File: src/rtl/rns_reverse_converter_pipe.sv
// Three-stage pipelined reverse converter for the RNS moduli set {2^N+1, 2^N, 2^N-1}.
// Produces X = {Y, x2}, where Y is assembled modulo 2^(2N)-1 from three rotated operands.
module rns_reverse_converter_pipe #(
    parameter int N     = 6,
    parameter int ERR_W = 8
) (
    input  logic               clk,
    input  logic               rst,
    input  logic               in_valid,
    output logic               in_ready,
    input  logic [N:0]         x1,
    input  logic [N-1:0]       x2,
    input  logic [N-1:0]       x3,
    output logic               out_valid,
    input  logic               out_ready,
    output logic [3*N-1:0]     out,
    output logic               out_err,
    output logic [ERR_W-1:0]   err_cnt
);

    localparam int W = 2 * N;
    localparam logic [N:0]   M1_VAL = {1'b1, {(N-1){1'b0}}, 1'b1};
    localparam logic [N:0]   TWO_N  = {1'b1, {N{1'b0}}};
    localparam logic [N-1:0] ONES_N = '1;

    // Modulo 2^W-1 addition; a single end-around carry can never overflow again.
    function automatic logic [W-1:0] eac_add(input logic [W-1:0] a, input logic [W-1:0] b);
        logic [W:0] s;
        s = {1'b0, a} + {1'b0, b};
        return s[W-1:0] + W'(s[W]);
    endfunction

    logic           s1_valid, s2_valid;
    logic [W-1:0]   s1_a, s1_b, s1_c;
    logic [N-1:0]   s1_x2, s2_x2;
    logic           s1_err, s2_err;
    logic [W-1:0]   s2_ab, s2_c;

    logic           adv1, adv2, adv3;
    logic           accept;

    logic [N:0]     x1_red;
    logic [N-1:0]   q;
    logic [W-1:0]   op_a0, op_a, op_b, op_c0, op_c;
    logic           in_bad;
    logic [W-1:0]   y_sum, y_val;

    always_comb begin
        adv3     = ~out_valid | out_ready;
        adv2     = ~s2_valid | adv3;
        adv1     = ~s1_valid | adv2;
        in_ready = adv1 & ~rst;
        accept   = in_valid & in_ready;
    end

    // Operand for x1 is 2^(N-1)*(2^N-1)*r with r = -x1 mod (2^N+1); (2^N-1)*r packs as {r-1, ~(r-1)}.
    always_comb begin
        x1_red = (x1 > TWO_N) ? (x1 - M1_VAL) : x1;
        q      = -x1_red[N-1:0];
        op_a0  = (x1_red == '0) ? '0 : {q, ~q};
        op_a   = {op_a0[N:0], op_a0[W-1:N+1]};
        op_b   = {~x2, ONES_N};
        op_c0  = {x3, x3};
        op_c   = {op_c0[N:0], op_c0[W-1:N+1]};
        in_bad = (x1 > TWO_N) || (x3 == ONES_N);
    end

    always_ff @(posedge clk) begin
        if (rst) begin
            s1_valid <= 1'b0;
            s1_a     <= '0;
            s1_b     <= '0;
            s1_c     <= '0;
            s1_x2    <= '0;
            s1_err   <= 1'b0;
        end else if (adv1) begin
            s1_valid <= accept;
            if (accept) begin
                s1_a   <= op_a;
                s1_b   <= op_b;
                s1_c   <= op_c;
                s1_x2  <= x2;
                s1_err <= in_bad;
            end
        end
    end

    always_ff @(posedge clk) begin
        if (rst) begin
            s2_valid <= 1'b0;
            s2_ab    <= '0;
            s2_c     <= '0;
            s2_x2    <= '0;
            s2_err   <= 1'b0;
        end else if (adv2) begin
            s2_valid <= s1_valid;
            if (s1_valid) begin
                s2_ab  <= eac_add(s1_a, s1_b);
                s2_c   <= s1_c;
                s2_x2  <= s1_x2;
                s2_err <= s1_err;
            end
        end
    end

    // All-ones is the redundant encoding of zero modulo 2^W-1.
    always_comb begin
        y_sum = eac_add(s2_ab, s2_c);
        y_val = (y_sum == '1) ? '0 : y_sum;
    end

    always_ff @(posedge clk) begin
        if (rst) begin
            out_valid <= 1'b0;
            out       <= '0;
            out_err   <= 1'b0;
        end else if (adv3) begin
            out_valid <= s2_valid;
            if (s2_valid) begin
                out     <= {y_val, s2_x2};
                out_err <= s2_err;
            end
        end
    end

    always_ff @(posedge clk) begin
        if (rst) begin
            err_cnt <= '0;
        end else if (accept && in_bad && (err_cnt != '1)) begin
            err_cnt <= err_cnt + ERR_W'(1);
        end
    end

endmodule

File: config.mk
export PLATFORM = asap7
export DESIGN_NAME = rns_reverse_converter_pipe
export DESIGN_NICKNAME = d
export VERILOG_FILES = /design/src/rtl/rns_reverse_converter_pipe.sv
export SDC_FILE = /design/constraint.sdc
export NUM_CORES = 1
export LEC_CHECK = 0
export ABC_CLOCK_PERIOD_IN_PS = 480
export CORE_UTILIZATION = 45
export CORNER = BC
export CTS_CLUSTER_SIZE = 28
export DETAILED_ROUTE_END_ITERATION = 8
export DONT_BUFFER_PORTS = 1
export PLACE_DENSITY = 0.73
export SKIP_LAST_GASP = 1
export SLEW_MARGIN = 20
export SYNTH_ARGS = -nofsm -noshare
export SYNTH_HDL_FRONTEND = slang
export SYNTH_SLANG_ARGS = --single-unit
File: constraint.sdc
# times in ps, capacitances in fF
create_clock -name clk -period 480 [get_ports clk]
set_clock_uncertainty 15 [all_clocks]
set_input_delay 72 -clock clk [delete_from_list [all_inputs] [get_ports clk]]
set_output_delay 72 -clock clk [all_outputs]
set_load 1 [all_outputs]
File: asap7_excerpts/config.mk
# From asap7/config.mk (excerpt)
# The design's config.mk overrides what is set with ?=.
export DONT_USE_CELLS          = *x1p*_ASAP7* *xp*_ASAP7*
export DONT_USE_CELLS          += SDF* ICG*
export IO_PLACER_H             ?= M4
export IO_PLACER_V             ?= M5
export MIN_ROUTING_LAYER       ?= M2
export MIN_CLK_ROUTING_LAYER   ?= M4
export MAX_ROUTING_LAYER       ?= M7
File: asap7_excerpts/tech.lef
# From asap7/lef/asap7_tech_1x_201209.lef (excerpt)
LAYER M2
  TYPE ROUTING ;
  DIRECTION HORIZONTAL ;
  WIDTH 0.018 ;
  PITCH 0.045 0.036 ;
END M2
LAYER M3
  TYPE ROUTING ;
  DIRECTION VERTICAL ;
  PITCH 0.036 ;
  WIDTH 0.018 ;
END M3
LAYER M4
  TYPE ROUTING ;
  DIRECTION HORIZONTAL ;
  PITCH 0.048 ;
  WIDTH 0.024 ;
END M4
LAYER M5
  TYPE ROUTING ;
  DIRECTION VERTICAL ;
  PITCH 0.048 ;
  WIDTH 0.024 ;
END M5
LAYER M6
  TYPE ROUTING ;
  DIRECTION HORIZONTAL ;
  PITCH 0.064 ;
  WIDTH 0.032 ;
END M6
LAYER M7
  TYPE ROUTING ;
  DIRECTION VERTICAL ;
  PITCH 0.064 ;
  WIDTH 0.032 ;
  TYPE ROUTING ;
  DIRECTION VERTICAL ;
END M7
# From asap7/lef/asap7sc7p5t_28_R_1x_220121a.lef (excerpt)
SITE asap7sc7p5t
  CLASS CORE ;
  SIZE 0.054 BY 0.270 ;
END asap7sc7p5t
File: asap7_excerpts/setRC.tcl
# From asap7/setRC.tcl (excerpt)
# Resistance in kohm and capacitance in fF, per um of wire. Final timing uses extracted values instead.
set_layer_rc -layer M2 -resistance 4.62311E-02 -capacitance 1.84542E-01
set_layer_rc -layer M3 -resistance 3.63251E-02 -capacitance 1.53955E-01
set_layer_rc -layer M4 -resistance 2.03083E-02 -capacitance 1.89434E-01
set_layer_rc -layer M5 -resistance 1.93005E-02 -capacitance 1.71593E-01
set_layer_rc -layer M6 -resistance 1.18619E-02 -capacitance 1.76146E-01
set_layer_rc -layer M7 -resistance 1.25311E-02 -capacitance 1.47030E-01
set_wire_rc -signal -resistance 3.23151E-02 -capacitance 1.73323E-01
set_wire_rc -clock -resistance 5.13971E-02 -capacitance 1.44549E-01
File: asap7_excerpts/cells.lib
/* Parts of the Liberty data used for synthesis and timing (excerpt, values as in the source). It
   holds, for a selection of cell families, the type with the most instances after synthesis of run
   1. Some cells of the worst setup path after synthesis of run 1 are included. Some of that path's
   arcs have their delay table, with only the index points near the path's slews and loads. Where
   several tables fit an arc's edges, the slowest sets its delay; tables that set no delay on this
   path are left out. The other tables are samples, cut to their first index points. All files have
   the units and conditions of the first. Everything else is left out. */
/* asap7/lib/NLDM/asap7sc7p5t_INVBUF_RVT_FF_nldm_220122.lib.gz */
library (asap7sc7p5t_INVBUF_RVT_FF_nldm_211120) {
  delay_model : table_lookup;
  capacitive_load_unit (1,ff);
  leakage_power_unit : "1pW";
  time_unit : "1ps";
  voltage_unit : "1V";
  input_threshold_pct_fall : 50;
  input_threshold_pct_rise : 50;
  nom_temperature : 0;
  nom_voltage : 0.77;
  output_threshold_pct_fall : 50;
  output_threshold_pct_rise : 50;
  slew_lower_threshold_pct_fall : 10;
  slew_lower_threshold_pct_rise : 10;
  slew_upper_threshold_pct_fall : 90;
  slew_upper_threshold_pct_rise : 90;
  operating_conditions (PVT_0P77V_0C) {
    process : 1;
    temperature : 0;
    voltage : 0.77;
  }
  lu_table_template (delay_template_7x7_x1) {
    variable_1 : input_net_transition;
    variable_2 : total_output_net_capacitance;
  }
  cell (BUFx6f_ASAP7_75t_R) {
    area : 0.1458;
    pin (Y) {
      direction : output;
      function : "A";
      max_capacitance : 184.32;
      timing () {
        related_pin : "A";
        timing_sense : positive_unate;
        timing_type : combinational;
        cell_rise (delay_template_7x7_x1) {
          index_1 ("5, 10, 20");
          index_2 ("5.76, 11.52, 23.04");
          values ( \
            "12.8783, 15.8158, 21.211", \
            "14.4453, 17.3573, 22.7503", \
            "17.0001, 19.9247, 25.3504" \
          );
        }
      }
    }
    pin (A) {
      direction : input;
      capacitance : 1.33316;
    }
  }
  cell (INVx1_ASAP7_75t_R) {
    area : 0.04374;
    leakage_power () {
      value : 32.6162;
    }
    pin (Y) {
      direction : output;
      function : "!A";
      max_capacitance : 46.08;
    }
    pin (A) {
      direction : input;
      capacitance : 0.683716;
    }
  }
}
/* asap7/lib/NLDM/asap7sc7p5t_OA_RVT_FF_nldm_211120.lib.gz */
library (asap7sc7p5t_OA_RVT_FF_nldm_211120) {
  lu_table_template (delay_template_7x7_x1) {
    variable_1 : input_net_transition;
    variable_2 : total_output_net_capacitance;
  }
  cell (OA211x2_ASAP7_75t_R) {
    area : 0.11664;
    leakage_power () {
      value : 109.87;
    }
    pin (Y) {
      direction : output;
      function : "(A1 * B * C) + (A2 * B * C)";
      max_capacitance : 92.16;
    }
    pin (A1) {
      direction : input;
      capacitance : 0.541166;
    }
    pin (A2) {
      direction : input;
      capacitance : 0.570419;
    }
    pin (B) {
      direction : input;
      capacitance : 0.437017;
    }
    pin (C) {
      direction : input;
      capacitance : 0.447261;
    }
  }
  cell (OA22x2_ASAP7_75t_R) {
    area : 0.1458;
    pin (Y) {
      direction : output;
      function : "(A1 * B1) + (A1 * B2) + (A2 * B1) + (A2 * B2)";
      max_capacitance : 92.16;
      timing () {
        related_pin : "B1";
        timing_sense : positive_unate;
        timing_type : combinational;
        when : "(A1 * !A2 * !B2)";
        cell_fall (delay_template_7x7_x1) {
          index_1 ("10, 20, 40");
          index_2 ("2.88, 5.76");
          values ( \
            "22.4842, 26.7971", \
            "24.8199, 29.1543", \
            "28.8499, 33.1931" \
          );
        }
      }
    }
    pin (A1) {
      direction : input;
      capacitance : 0.610814;
    }
    pin (A2) {
      direction : input;
      capacitance : 0.649591;
    }
    pin (B1) {
      direction : input;
      capacitance : 0.563203;
    }
    pin (B2) {
      direction : input;
      capacitance : 0.618206;
    }
  }
}
/* asap7/lib/NLDM/asap7sc7p5t_SIMPLE_RVT_FF_nldm_211120.lib.gz */
library (asap7sc7p5t_SIMPLE_RVT_FF_nldm_250407) {
  lu_table_template (delay_template_7x7) {
    variable_1 : input_net_transition;
    variable_2 : total_output_net_capacitance;
  }
  cell (AND4x1_ASAP7_75t_R) {
    area : 0.10206;
    pin (Y) {
      direction : output;
      function : "(A * B * C * D)";
      max_capacitance : 46.08;
      timing () {
        related_pin : "B";
        timing_sense : positive_unate;
        timing_type : combinational;
        cell_rise (delay_template_7x7) {
          index_1 ("5, 10, 20");
          index_2 ("1.44, 2.88, 5.76");
          values ( \
            "23.2283, 28.0631, 36.4554", \
            "24.134, 28.9659, 37.358", \
            "26.0965, 30.9288, 39.3194" \
          );
        }
      }
    }
    pin (A) {
      direction : input;
      capacitance : 0.65759;
    }
    pin (B) {
      direction : input;
      capacitance : 0.613859;
    }
    pin (C) {
      direction : input;
      capacitance : 0.612111;
    }
    pin (D) {
      direction : input;
      capacitance : 0.630056;
    }
  }
  cell (FAx1_ASAP7_75t_R) {
    area : 0.20412;
    pin (CON) {
      direction : output;
      function : "(!A * !B) + (!A * !CI) + (!B * !CI)";
      max_capacitance : 46.08;
    }
    pin (SN) {
      direction : output;
      function : "(A * B * !CI) + (A * !B * CI) + (!A * B * CI) + (!A * !B * !CI)";
      max_capacitance : 46.08;
      timing () {
        related_pin : "B";
        timing_sense : non_unate;
        timing_type : combinational;
        cell_fall (delay_template_7x7) {
          index_1 ("10, 20");
          index_2 ("1.44, 2.88");
          values ( \
            "36.5802, 54.5155", \
            "39.5261, 57.5141" \
          );
        }
      }
    }
    pin (A) {
      direction : input;
      capacitance : 2.04328;
    }
    pin (B) {
      direction : input;
      capacitance : 2.24198;
    }
    pin (CI) {
      direction : input;
      capacitance : 1.65129;
    }
  }
  cell (NAND2x1_ASAP7_75t_R) {
    area : 0.08748;
    cell_leakage_power : 73.0228;
    leakage_power () {
      value : 73.0228;
    }
    pin (Y) {
      direction : output;
      function : "(!A) + (!B)";
      max_capacitance : 46.08;
      timing () {
        related_pin : "A";
        timing_sense : negative_unate;
        timing_type : combinational;
        cell_fall (delay_template_7x7) {
          index_1 ("10, 20");
          index_2 ("0.72, 1.44, 2.88");
          values ( \
            "6.52672, 8.19198, 11.166", \
            "7.63134, 9.55224, 12.9468" \
          );
        }
      }
    }
    pin (A) {
      direction : input;
      capacitance : 1.07898;
    }
    pin (B) {
      direction : input;
      capacitance : 1.08055;
    }
  }
  cell (XNOR2x2_ASAP7_75t_R) {
    area : 0.16038;
    cell_leakage_power : 154.365;
    leakage_power () {
      value : 154.365;
    }
    pin (Y) {
      direction : output;
      function : "(A * B) + (!A * !B)";
      max_capacitance : 92.16;
    }
    pin (A) {
      direction : input;
      capacitance : 1.08224;
    }
    pin (B) {
      direction : input;
      capacitance : 1.01434;
    }
  }
  cell (XOR2x2_ASAP7_75t_R) {
    area : 0.16038;
    pin (Y) {
      direction : output;
      function : "(A * !B) + (!A * B)";
      max_capacitance : 92.16;
      timing () {
        related_pin : "B";
        timing_sense : non_unate;
        timing_type : combinational;
        cell_rise (delay_template_7x7) {
          index_1 ("5, 10, 20");
          index_2 ("1.44, 2.88, 5.76");
          values ( \
            "23.7563, 26.3745, 30.8549", \
            "25.3921, 28.0178, 32.4869", \
            "28.3523, 30.9757, 35.4471" \
          );
        }
      }
    }
    pin (A) {
      direction : input;
      capacitance : 0.995826;
    }
    pin (B) {
      direction : input;
      capacitance : 1.08174;
    }
  }
}
/* asap7/lib/NLDM/asap7sc7p5t_SEQ_RVT_FF_nldm_220123.lib */
library (asap7sc7p5t_SEQ_RVT_FF_nldm_220123) {
  lu_table_template (delay_template_7x7) {
    variable_1 : input_net_transition;
    variable_2 : total_output_net_capacitance;
  }
  power_lut_template (passive_power_template_7x1) {
    variable_1 : input_transition_time;
  }
  cell (DFFHQNx1_ASAP7_75t_R) {
    area : 0.2916;
    leakage_power () {
      value : 150.698;
    }
    pin (QN) {
      direction : output;
      function : "IQN";
      max_capacitance : 46.08;
      timing () {
        related_pin : "CLK";
        timing_sense : non_unate;
        timing_type : rising_edge;
        cell_fall (delay_template_7x7) {
          index_1 ("5, 10");
          index_2 ("0.72, 1.44");
          values ( \
            "32.221, 35.789", \
            "33.746, 37.3171" \
          );
        }
      }
    }
    pin (CLK) {
      direction : input;
      capacitance : 0.52201;
      internal_power () {
        when : "(!D * !QN)";
        fall_power (passive_power_template_7x1) {
          index_1 ("5, 10, 20");
          values ( \
            "0.729938, 0.724046, 0.718802" \
          );
        }
      }
    }
    pin (D) {
      direction : input;
      capacitance : 0.62135;
    }
    ff (IQN,IQNN) {
      clocked_on : "CLK";
      next_state : "!D";
    }
  }
}
; Use of the excerpt's cells after synthesis of run 1
[synth_cell_usage]
columns = lib_cell, n, total_area_um2
row1 = DFFHQNx1, 87, 25.369
row2 = INVx1, 56, 2.449
row3 = NAND2x1, 54, 4.724
row4 = XNOR2x2, 37, 5.934
row5 = OA211x2, 33, 3.849
row6 = XOR2x2, 23, 3.689
row7 = BUFx6f, 3, 0.437
row8 = AND4x1, 3, 0.306
row9 = OA22x2, 2, 0.292
row10 = FAx1, 1, 0.204
row11 = types not in the excerpt (30), 278, 29.218
row12 = total, 577, 76.472

; Worst setup path after synthesis of run 1, arc by arc
; No wires, ideal clock.
[synth_launch]
path_kind = register to register
launch_clk_at_ps = 0.0
[synth_path_arcs]
columns = lib_cell, pins, edge_in_out, in_slew_ps, fanout, load_cap_fF, cell_delay_ps
row1 = DFFHQNx1, CLK->QN, rise->fall, 0.0, 1, 0.69, 30.6
row2 = BUFx3, A->Y, fall->fall, 12.7, 8, 6.24, 19.4
row3 = INVx1, A->Y, fall->rise, 13.6, 2, 2.78, 13.5
row4 = FAx1, B->SN, rise->fall, 19.4, 2, 1.77, 43.5
row5 = INVx1, A->Y, fall->rise, 33.6, 2, 1.71, 15.2
row6 = NAND2x1, A->Y, rise->fall, 18.6, 2, 1.21, 8.8
row7 = OR5x1, E->Y, fall->fall, 10.1, 1, 0.56, 31.7
row8 = OA22x2, B1->Y, fall->fall, 10.5, 5, 4.26, 24.7
row9 = OR3x1, B->Y, fall->fall, 15.5, 2, 2.15, 26.2
row10 = XOR2x2, B->Y, fall->rise, 15.5, 2, 1.69, 27.5
row11 = AND4x1, B->Y, rise->rise, 9.8, 3, 1.75, 25.1
row12 = AND4x2, B->Y, rise->rise, 16.5, 5, 3.04, 30.9
row13 = OR3x1, C->Y, rise->rise, 17.0, 1, 1.33, 15.9
row14 = BUFx6f, A->Y, rise->rise, 10.6, 6, 7.58, 15.5
row15 = OAI22x1, A2->Y, rise->fall, 11.0, 1, 0.62, 8.4
[synth_capture]
arrival_ps = 336.7
required_ps = 452.3
setup_slack_ps = 115.6

==> results, run 1 <==
- The total leakage power is 49.9 nW.
- The violation count after the first detailed-route iteration is 124.
- The effective utilization at floorplan is 46.5%.
- The clock root buffer is BUFx4.
- The area of the die is 226 um^2.
- In the synthesized netlist the dominant register cell turns out to be DFFHQNx1.
- The data required time at the worst endpoint is 511 ps.
- Clock-pin slew was measured on the worst setup and hold paths at 21 ps.
- The count of H-tree levels built during CTS is 3.
- In the detailed route, the total length drawn on M4 is 87 um.
- The accumulated negative setup slack is 0 ps.
- The worst reg2reg path depth is 12.
- The achievable frequency is 2500 MHz.
- The sequential element share of the synthesized area is 33.2%.
- The clock drives 87 sinks.
- Setup violations remaining at the end of the flow were counted as 0.
- Summed over all layers, the global routing overflow is 0.
- Entering global routing, the biggest net connects 33 pins.
- The worst hold path belongs to the class input port to register.
- The first detailed-routing pass ran for 2 iterations.
- The die is 15.0 um tall.
- Counting every instance in the synthesized netlist gives 577.
- Routability-driven placement finished with a final weighted congestion of 0.530.
- Summed over all nets, the half-perimeter wirelength after detailed placement is 955 um.
- The number of nets handed over by synthesis was 601.
- The share of the clock period used by the worst path after layout is 83.5%.
- Setup repair after global routing left no endpoint under its margin.
- The adder-cell share of the synthesized area is 1.47%.
- TritonCTS built the clock tree.
- The fraction of synthesized cell area in xor and xnor cells is 12.6%.
- The DRC violations left is 0.
- The maximum fanout count along the critical path is 9.
- Counting flops with an async set or reset pin after synthesis yields a share of 0%.
- By area, the combinational part of the netlist is dominated by compound AO/OA/AOI/OAI gates.
- The type of origin of the critical path is a register.
- The count of synthesis-stage warnings from yosys is 1.
- The number of port buffers is 0.
- Across the VDD grid, the largest voltage drop is 2.58 mV.
- The sum of M3 wire segment lengths after detailed routing is 599 um.
- In this run the deepest clock path goes through 2 buffers.
- Across every metal layer, demand over resource in global routing totals 6.77%.
- The repair_antennas step left the layout with diodes totalling 0.
- The number of hold violations in the final report is 0.
- The top cell types in the final layout, fill and taps aside, are DFFHQNx1 (87), INVx1 (56), NAND2x1 (54).
- The worst-margin pin slew is 204 ps.
- Once detail routing completed, the nets flagged for antenna violations numbered 0.
- The total buffers and inverters traversed by the critical path is 1.
- The critical setup path kind is register to register.
- STA puts the critical path data arrival time at 432 ps.
- The die span in x is 15.0 um.
- From synthesis to final layout, the design area changed by 3.72%.
- Power comes to 679 uW.
- The standard cell core area is 164 um^2.
- Max-cap violations in this run came to 0.
- The synthesized netlist devotes 21.8% of its cell area to simple gates.
- The worst path in the final design needs a cycle of 401 ps, including I/O delays and setup.
- The category of cells accounting for the largest share of critical-path delay is simple AND/OR/NAND/NOR gates.
- The critical path depth is 12.
- The maximum cell stage delay along the critical path is 63 ps.
- The synthesized-area fraction occupied by ao, oa, aoi and oai cells is 24.1%.
- The flow ran to the end, and the final reports show no timing, DRC or antenna violations.
- The slowest library cell on the worst path is DFFHQNx1.
- The most common cell after layout, fill and taps aside is DFFHQNx1.
- The overall via count from detail_route is 4662.
- 52 I/O pins were placed.
- The layout cell share with drive strength beyond 1 is 34.7%.
- The power density of the placed cells is 8560 nW/um^2.
- The wire length per cell after detailed routing is 1.89 um.
- The number of library cell types mapped by synthesis is 40.
- The routed length on M2 is 511 um.
- The final layout net count is 581.
- The number of max-slew violations in the final report was 0.
- The clock latency of the later-clocked register in the worst-skew pair is 48 ps.
- The via density per instance is 7.11.
- The final layout contains routed wiring with a total length of 1.24 mm.
- The first global-routing pass estimated 2.04 mm of wire.
- The number of synthesized register bits is 87.
- In this run the tightest slew margin relative to its limit is 36.4%.
- The cell count of the worst hold path is 1.
- The number of global-route vias before repair was 4300.
- The most numerous cell on the critical path is OR3x1.
- The critical path goes through NOR2x1 -> FAx1 -> INVx1 -> NAND2x1 -> OR5x1 -> OA22x2 -> OR3x1 -> XOR2x2 -> AND4x1 -> AND4x2 -> OR3x1 -> OAI22x1.
- The mean post-synth cell area is 0.133 um^2.
- The number of cell rows is 47.
- In this run the cell area of the synthesized design comes to 76.5 um^2.
- Clock tree synthesis inserted a total of 9 buffers.
- The worst setup path is captured at a register.
-- worst register-to-register path: cells and delay by family (launching register included) --
kind / cells / stage delay [ps]
flops: 1 / 63
xor+xnor: 1 / 28
simple gates: 7 / 185
fa+ha+maj: 1 / 48
buf+inv: 1 / 18
compound gates: 2 / 40
-- cells by family after synthesis --
family                     after synthesis
DFF                                     87
xor gates and xnor gates                60
AOI/OAI and AO/OA                      148
adders and majority gates                8
buffers and inverters                   90
and+or+nand+nor                        184
-- flip-flops by register name, indices dropped and copies added, names as in the netlist, 6 cells and up --
signal,count
s1_x2,6
s2_c,6
s1_b,7
s2_ab,12
s2_x2,6
err_cnt,8
s1_c,6
s1_a,12
out,18
-- metrics by stage --
stage / hold WS, ps / utilization, % / area (um^2) / setup WS (ps) / cells
floorplan: 19.0 / - / 76.5 / 116 / 577
detailed placement: 20.1 / 46.6 / 76.6 / 78.5 / 639
CTS: 1.33 / 48.2 / 79.2 / 82.1 / 655
global route: 2.54 / 48.2 / 79.3 / 66.3 / 656
finish: 6.21 / 48.2 / 79.3 / 79.2 / 656
global placement: 20.0 / 46.6 / 76.6 / 84.7 / 639
-- metal layers --
metal / vias up / share of wire, % / global-route usage, %
M7: - / 0 / 0
M6: 0 / 0 / 0
M5: 0 / 3.1 / 1.63
M4: 34 / 7.0 / 2.75
M3: 165 / 48 / 13.4
M2: 2539 / 41 / 15.2
M1: 1924 / - / -
-- power by group --
group	switching, mW	internal (mW)	total [mW]
clock network	0.102	0.124	0.226
logic	0.0624	0.0770	0.140
registers	0.0226	0.291	0.314
-- cells in the mapped netlist, types with 5 or more instances --
cell type | count | share of area [%]
DFFHQNx1 | 87 | 33
INVx1 | 56 | 3.2
NAND2x1 | 54 | 6.2
XNOR2x2 | 37 | 7.8
OA211x2 | 33 | 5.0
NOR2x1 | 30 | 3.4
OA21x2 | 28 | 3.7
BUFx2 | 25 | 2.4
AND3x1 | 24 | 2.7
XOR2x2 | 23 | 4.8
AND2x2 | 20 | 2.3
OR2x2 | 18 | 2.1
AO21x1 | 17 | 1.9
OAI21x1 | 17 | 2.6
OR3x1 | 17 | 1.9
AOI211x1 | 15 | 3.4
OAI22x1 | 12 | 2.3
AOI21x1 | 11 | 1.7
MAJx2 | 7 | 1.2
OR5x1 | 7 | 1.1
BUFx3 | 6 | 0.69
OR4x1 | 5 | 0.67
-- worst paths after layout --
path / startpoint / endpoint / slack (ps)
max: s2_c[6] / out[15] / 79
min: rst / out[16] / 6
max reg2reg: s2_c[6] / out[15] / 79
min reg2reg: out[8] / out[8] / 20
-- repair_timing --
item / 4_1_cts / 5_1_grt
endpoints found under the hold margin: 0 / 1
hold buffers: 0 / 1
setup buffers: 0 / 0
resized for setup: 0 / 0
-- area by class of cell --
| cell class | count | area, um^2 |
|---|---|---|
| clock buffers | 13 | 2.14 |
| clock inverters | 3 | 0.496 |
| fillers | 795 | 85.1 |
| inverters | 56 | 2.45 |
| multi-input cells | 400 | 45.9 |
| flip-flops and latches | 87 | 25.4 |
| well taps | 94 | 2.74 |
| repair buffers | 3 | 0.248 |
Power figures use the tool's default switching activity.
==> run 2: changes to the inputs <==
--- a/config.mk
+++ b/config.mk
@@ -5,7 +5,8 @@
 export SDC_FILE = /design/constraint.sdc
 export NUM_CORES = 1
 export LEC_CHECK = 0
-export ABC_CLOCK_PERIOD_IN_PS = 480
+export ABC_AREA = 1
+export ABC_CLOCK_PERIOD_IN_PS = 420
 export CORE_UTILIZATION = 45
 export CORNER = BC
 export CTS_CLUSTER_SIZE = 28
==> constraint.sdc (replaced) <==
# times in ps, capacitances in fF
create_clock -name clk -period 420 [get_ports clk]
set_clock_uncertainty 15 [all_clocks]
set_input_delay 63 -clock clk [delete_from_list [all_inputs] [get_ports clk]]
set_output_delay 63 -clock clk [all_outputs]
set_load 1 [all_outputs]
==> run 2 against run 1 <==
Compared with the run above:
- sequential share of layout area shrank 3.4 points
- worst hold slack worse by 4.1 ps
- total power up 12%
- critical endpoint is now out[16]
- fmax grew 10%
- worst setup slack lost 24 ps
- via count grew 13%
- combinational power rose by 37%
- synthesized area up 11%
- final area up 12%
- synthesized cell count up 21%
- largest power group unchanged
- register-to-register slack worse by 24 ps
- global-route usage up 0.45 points
==> results, run 2 <==
- The total CTS buffers is 9 (unchanged).
- The area after detailed placement is 85.5 um^2 (+12%).
- The clock transition at the register clock pins on the worst setup and hold paths after CTS was 22 ps (about the same).
- The largest registers in the layout are out (18), s1_a (12), s2_ab (12).
- The normalized max-slew margin is 33.1% (-3.3 points).
- The clock sink total was 87 (unchanged).
- The cell-internal power was 521 uW (+5.9%).
- The maximum number of pins on one net before global-route repair is 40 (+21%).
- The sum of internal, switching and leakage power was 763 uW (+12%).
- The maximum fanout count along the critical path is 12 (+3).
- The part of the total power dissipated in combinational logic came to 25.1% (+4.6 points).
- The sequential element share of the synthesized area is 29.8% (-3.3 points).
- The achievable frequency is 2740 MHz (+10%).
- The final instance count without filler cells is 801 (+22%).
- The share of total power in sequential cells is 45.9% (-0.3 points).
- The standard cell core area was 185 um^2 (+13%).
- The number of global-route vias before repair is 5231 (+22%).
- The clock latency of the later-clocked register in the worst-skew pair is 50 ps (+2 ps).
- The die span in x is 15.7 um (+4.7%).
- The clock share of power is 29.0% (-4.2 points).
- The routability congestion estimate from global placement is 0.558 (+5.3%).
- The number of cell rows is 50 (+6.4%).
- The accumulated negative setup slack is 0 ps (unchanged).
- The placed instance count came to 771 (+21%).
- The overall die height is 15.7 um (+4.7%).
- By count the netlist is led by INVx1 (104), DFFHQNx1 (87), AOI21x1 (73).
- The effective utilization at floorplan is 45.9% (-0.59 points).
- The number of hold violations in the final report is 0 (unchanged).
- The mean post-synth cell area is 0.122 um^2 (-8.1%).
- The overall fraction of global-route tracks in use is 7.22% (+0.45 points).
- The worst-margin pin slew is 214 ps (+10.6 ps).
- The top register by number of flip-flops is out.
- The wire length per cell after detailed routing is 1.74 um (-8.0%).
- The number of maximum-capacitance constraint violations came to 0 (unchanged).
- The startpoint identified for the worst hold timing path is rst.
- The via density per instance is 6.60 (-7.2%).
- The number of library cell types mapped by synthesis is 32 (-20%).
- The post-layout utilization of the core is 47.9% (-0.31 points).
- The most critical setup path has its startpoint at s2_c[7].
- The final layout net count came to 720 (+24%).
- The data required time at the worst endpoint came to 441 ps (-70 ps).
- The gate count after technology mapping is 698 (+21%).
- The worst-case hold slack came to 2.11 ps (-4.09 ps).
- The I/O pin count is 52 (unchanged).
- The number of flip-flops in the largest register is 18 (unchanged).
- STA classifies the critical path endpoint as a register.
- The remaining number of nets flagged by the antenna check after routing is 0 (unchanged).
- The critical setup path kind is register to register.
- The switching power summed over all nets came to 241 uW (+29%).
- The leading cell type by number of instances after synthesis is INVx1.
- The number of port buffers was 0 (unchanged).
- The post-layout minimum cycle time is 364 ps (-36.4 ps).
- The TritonCTS clock tree is built.
- The post-synthesis cell area is 85.0 um^2 (+11%).
- The flow ran to the end, and the final reports show no timing, DRC or antenna violations.
- In the synthesized netlist the dominant register cell turns out to be DFFHQNx1.
- The type of origin of the critical path is a register.
- The most area-hungry cell type in the Yosys netlist is DFFHQNx1.
- The detailed-route wire length is 1.39 mm (+12%).
- The number of synthesized register bits is 87 (unchanged).
- The endpoint arrival time on the critical path is 386 ps (-46 ps).
- The setup slack of the critical path after layout is 55.6 ps (-23.6 ps).
- The number of max-slew violations in the final report was 0 (unchanged).
- The violation count after the first detailed-route iteration is 71 (-43%).
- The power density of the placed cells is 8600 nW/um^2 (+0.44%).
- Setup repair after global routing left no endpoint under its margin.
- The layout overhead on the synthesized area is 4.37%.
- The net count of the mapped netlist is 722 (+20%).
- The setup-violating endpoint count in the final report came to 0 (unchanged).
- The wire length of the first global-routing pass is 2.37 mm (+16%).
- The worst voltage drop across the vdd grid is 2.44 mV (-5.4%).
- The finished layout cell area is 88.7 um^2 (+12%).
- The most common cell after layout, fill and taps aside is INVx1.
- The count of synthesis-stage warnings from yosys was 1 (unchanged).
- The library cells used most frequently in the layout, excluding fill and tap cells, are INVx1 (104), DFFHQNx1 (87), AOI21x1 (73).
- The overall via count from detail_route is 5284 (+13%).
- The total inserted antenna cells is 0 (unchanged).
- The top-area cell type share of the netlist area is 29.8% (-3.3 points).
- The number of buffers on the longest clock path came to 2 (unchanged).
- The post-DP HPWL is 1.10 mm (+16%).
- The count of H-tree levels built during CTS is 3 (unchanged).
- The switching share of power is 31.6% (+4.1 points).
- The area of the die is 248 um^2 (+9.6%).
- The fraction of registers with async set or reset after synthesis came to 0% (unchanged).
- The startpoint identified for the worst register-to-register timing path is s2_c[7].
- The share of the clock period used by the worst path after layout is 86.8% (+3.3 points).
- The class of the worst hold path is input port to register.
- The root buffer cell chosen for the clock tree is BUFx4.
- The DRC violations left is 0 (unchanged).
- The post-placement worst setup slack is 62.1 ps (-16.4 ps).
- The total leakage power is 54.7 nW (+9.5%).
- The layout cell share with drive strength beyond 1 is 25.4% (-9.3 points).
- After synthesis, the cell types taking the most area are DFFHQNx1 (30%), AOI21x1 (10%), NAND2x1 (6.6%).
- The final global-route overflow total was 0 (unchanged).
- The number of detailed-route iterations in the first pass is 4 (+2).
==> run 2: changes by cell type after synthesis, moves of 10 or more <==
cell / before / now
AO21x1: 17 / 54
AOI211x1: 15 / 4
AOI21x1: 11 / 73
INVx1: 56 / 104
NAND2x1: 54 / 64
NOR2x1: 30 / 56
OA211x2: 33 / 8
OAI21x1: 17 / 33
OAI22x1: 12 / 1
OR2x2: 18 / 2
OR3x1: 17 / 0
XNOR2x2: 37 / 16
XOR2x2: 23 / 34
==> run 2: power by group through the flow <==
stage               Combinational (mW)  Sequential [mW]  Clock [mW]
global placement                 0.184            0.362           0
finish                           0.192            0.350       0.221
global route                     0.201            0.352       0.232
floorplan                        0.187            0.357           0
CTS                              0.191            0.350       0.222
detailed placement               0.186            0.363           0
==> run 2: worst paths after layout <==
kind	cells past startpoint	slack (ps)	endpoint
min	2	2	out[4]
min reg2reg	1	21	out[5]
max	15	56	out[16]
max reg2reg	15	56	out[16]
==> run 2: worst max-delay path, stage by stage (launching register included) <==
cell	delay, ps
DFFHQNx1	64
INVx1	23
FAx1	36
INVx1	12
NAND2x1	13
AOI21x1	19
AOI21x1	17
XOR2x2	33
NAND2x2	10
INVx1	12
NAND2x2	9
NOR2x2	13
NOR3x1	16
NAND2x2	30
OAI21x1	12
AOI21x1	10
==> run 2: cell families after synthesis <==
| logic type | Yosys count | share of synthesized area [%] |
|---|---|---|
| AO/OA/AOI/OAI | 207 | 26.3 |
| XOR/XNOR | 55 | 10.5 |
| adder cells (fa/ha/maj) | 5 | 0.858 |
| buffers and inverters | 140 | 8.94 |
| flip-flops | 87 | 29.8 |
| AND/OR/NAND/NOR | 204 | 23.6 |
==> run 2: repair_timing <==
item,CTS,global route
gates resized for setup,0,0
hold buffers,8,6
hold endpoints to repair,33,8
setup buffers,0,0
==> run 2: area by class of cell <==
cell class | count | area, um^2
clock inverters | 4 | 0.598
flip-flops and latches | 87 | 25.4
well taps | 100 | 2.92
fillers | 935 | 96.4
inverters | 109 | 4.84
clock buffers | 12 | 1.59
repair buffers | 18 | 1.37
multi-input cells | 471 | 52.0
==> run 2: per-layer routing <==
layer	wire [um]	share of wire, %	vias to the layer above	global-route usage [%]
M1	-	-	2213	-
M2	535	38	2836	15.1
M3	720	52	197	15.4
M4	96	6.9	38	2.67
M5	37	2.7	0	1.68
M6	0	0	0	0
M7	0	0	-	0
==> run 3: changes to the inputs <==
--- a/config.mk
+++ b/config.mk
@@ -7,12 +7,13 @@
 export LEC_CHECK = 0
 export ABC_AREA = 1
 export ABC_CLOCK_PERIOD_IN_PS = 420
-export CORE_UTILIZATION = 45
+export CORE_UTILIZATION = 55
 export CORNER = BC
 export CTS_CLUSTER_SIZE = 28
 export DETAILED_ROUTE_END_ITERATION = 8
 export DONT_BUFFER_PORTS = 1
-export PLACE_DENSITY = 0.73
+export PLACE_DENSITY = 0.84
+export REMOVE_ABC_BUFFERS = 1
 export SKIP_LAST_GASP = 1
 export SLEW_MARGIN = 20
 export SYNTH_ARGS = -nofsm -noshare
==> run 3 against run 2 <==
Compared with the run above:
- fmax is 0.90% lower
- largest cell class unchanged
- routed wire length is 1.2% higher
- critical path type unchanged
- global-route usage is 1.3 points higher
- combinational power hardly changed
- final area is 1.2% lower
- critical path depth stayed put
- sequential power hardly changed
- non-clock buffer count is 2 lower
- first-iteration DRC count is 8.5% higher
- sequential cell count stayed put
- critical endpoint is now out[8]
- final cell count is 1.6% lower
==> results, run 3 (synthesized netlist as in run 2, its figures left out) <==
- The setup slack of the critical path after layout is 52.3 ps (-3.32 ps).
- The overall die height is 14.4 um (-8.3%).
- The area of the die came to 208 um^2 (-16%).
- The finished layout cell area is 87.7 um^2 (-1.2%).
- The final layout net count is 718 (-0.28%).
- The reg2reg setup slack came to 52 ps (-3 ps).
- The number of buffers on the longest clock path came to 2 (unchanged).
- The worst hold path begins at x2[1].
- The number of maximum-capacitance constraint violations was 0 (unchanged).
- The endpoint arrival time on the critical path is 389 ps (+4 ps).
- Among all stages on the critical path, the largest delay is contributed by DFFHQNx1.
- The number of hold violations in the final report was 0 (unchanged).
- The worst-margin pin slew is 215 ps (+1.36 ps).
- The clock latency of the later-clocked register in the worst-skew pair is 50 ps (about the same).
- The achievable frequency is 2720 MHz (-0.90%).
- The category of the worst setup path capture point is a register.
- The remaining number of nets flagged by the antenna check after routing came to 0 (unchanged).
- The total buffers and inverters traversed by the critical path was 3 (unchanged).
- The layout cell share with drive strength beyond 1 is 25.1% (-0.32 points).
- The count of H-tree levels built during CTS is 3 (unchanged).
- The post-DP HPWL is 1.10 mm (-0.21%).
- The worst reg2reg path depth came to 15 (unchanged).
- out holds more flip-flops than any other register.
- The critical setup path kind is register to register.
- The maximum cell stage delay along the critical path is 64 ps (about the same).
- The total CTS buffers is 9 (unchanged).
- In the layout the commonest cells are INVx1 (104), DFFHQNx1 (87), AOI21x1 (73).
- The area after detailed placement is 85.3 um^2 (-0.24%).
- The critical path goes through INVx1 -> FAx1 -> INVx1 -> NAND2x1 -> AOI21x1 -> AOI21x1 -> XOR2x2 -> NAND2x2 -> INVx1 -> NAND2x2 -> NOR2x2 -> NOR3x1 -> NAND2x2 -> OAI21x1 -> AOI21x1.
- The placed instance count was 762 (-1.2%).
- The via density per instance is 6.81 (+3.2%).
- The number of global-route vias before repair is 5249 (+0.34%).
- The wire length per cell after detailed routing is 1.78 um (+2.8%).
- The number of flip-flops in the largest register is 18 (unchanged).
- The class of the worst hold path is input port to register.
- The layout overhead on the synthesized area is 3.17%.
- The post-placement worst setup slack is 56.9 ps (-5.19 ps).
- The effective utilization at floorplan is 56.6% (+11 points).
- The worst voltage drop across the vdd grid came to 2.16 mV (-11%).
- The total leakage power was 54.3 nW (-0.80%).
- The DRC violations left is 0 (unchanged).
- The routability congestion estimate from global placement is 0.536 (-3.9%).
- The normalized max-slew margin came to 32.7% (-0.42 points).
- The overall fraction of global-route tracks in use is 8.50% (+1.3 points).
- The total inserted antenna cells is 0 (unchanged).
- The largest registers in the layout are out (18), s1_a (12), s2_ab (12).
- The clock sink total is 87 (unchanged).
- The maximum number of pins on one net before global-route repair came to 40 (unchanged).
- The final global-route overflow total is 0 (unchanged).
- The root buffer cell chosen for the clock tree is BUFx4.
- Grouping stages by cell kind, the critical path spends the most delay in simple AND/OR/NAND/NOR gates.
- The run finished with clean final reports.
- The die span in x was 14.4 um (-8.3%).
- The number of max-slew violations in the final report is 0 (unchanged).
- The number of port buffers is 0 (unchanged).
- The sum of internal, switching and leakage power is 732 uW (-4.1%).
- STA classifies the critical path startpoint as a register.
- The violation count after the first detailed-route iteration came to 77 (+8.5%).
- The share of the clock period used by the worst path after layout is 87.5% (+0.79 points).
- The data required time at the worst endpoint is 441 ps (about the same).
- Setup repair after global routing left no endpoint under its margin.
- The startpoint of the worst-slack reg-to-reg timing path is s2_c[7].
- The number of post-CTS setup repair buffers was 0 (unchanged).
- The clock transition at the register clock pins on the worst setup and hold paths after CTS came to 21 ps (about the same).
- The final instance count without filler cells came to 788 (-1.6%).
- For hold timing, the worst endpoint is s1_x2[1].
- The most common cell after layout, fill and taps aside is INVx1.
- The standard cell core area is 150 um^2 (-19%).
- The accumulated negative setup slack is 0 ps (unchanged).
- The maximum fanout count along the critical path is 12 (unchanged).
- The setup-violating endpoint count in the final report is 0 (unchanged).
- The post-layout minimum cycle time is 368 ps (+3.32 ps).
- The detailed-route wire length is 1.41 mm (+1.2%).
- The number of detailed-route iterations in the first pass was 4 (unchanged).
- The cell count of the worst hold path came to 2 (unchanged).
- The number of cell rows is 45 (-10%).
- TritonCTS built the clock tree.
- The power density of the placed cells is 8340 nW/um^2 (-3.0%).
- The overall via count from detail_route is 5367 (+1.6%).
- The endpoint of the worst register-to-register path is out[8].
- The wire length of the first global-routing pass came to 2.32 mm (-2.2%).
- The I/O pin count is 52 (unchanged).
## run 3: cell type report
class | instances | area (um^2)
multi-input combinational | 471 | 52.0
clock buffer | 11 | 1.22
fill | 750 | 62.5
timing repair buffer | 16 | 1.24
sequential | 87 | 25.4
tap | 90 | 2.62
inverter | 109 | 4.84
clock inverter | 4 | 0.365
## run 3: power breakdown
| part | internal, mW | leakage, nW | total, mW | switching, mW |
|---|---|---|---|---|
| logic | 0.0876 | 38.9 | 0.191 | 0.104 |
| clock network | 0.0770 | 1.23 | 0.190 | 0.113 |
| registers | 0.332 | 14.2 | 0.350 | 0.0187 |
| total | 0.496 | 54.3 | 0.732 | 0.235 |
## run 3: worst max path at each step
stage,startpoint,to,slack [ps],cells past startpoint
final,s2_c[7],out[8],52,15
after global routing,s2_c[7],out[8],39,15
after CTS,s2_c[7],out[8],55,15
after detailed placement,s2_c[7],out[7],57,15
after global placement,s2_c[7],out[10],68,15
after floorplan,s2_c[7],out[16],80,15
## run 3: layer usage
metal	GRT usage, %	part of all wire, %	routed length [um]
M6	0	0	0
M2	17.0	36	508
M5	2.67	3.1	43
M7	0	0	0
M4	2.89	8.0	112
M3	18.5	53	742
## run 3: timing repair
item                                    in CTS  in global routing
endpoints found under the setup margin       0                  0
gates resized for setup                      0                  0
hold buffers                                 9                  2
endpoints found under the hold margin       21                  2
## run 3: stage by stage
stage | utilization, % | hold WS, ps
floorplan | - | 19.3
global placement | 56.8 | 20.6
detailed placement | 56.8 | 21.0
CTS | 58.3 | 1.26
global route | 58.4 | 0.274
finish | 58.4 | 1.47
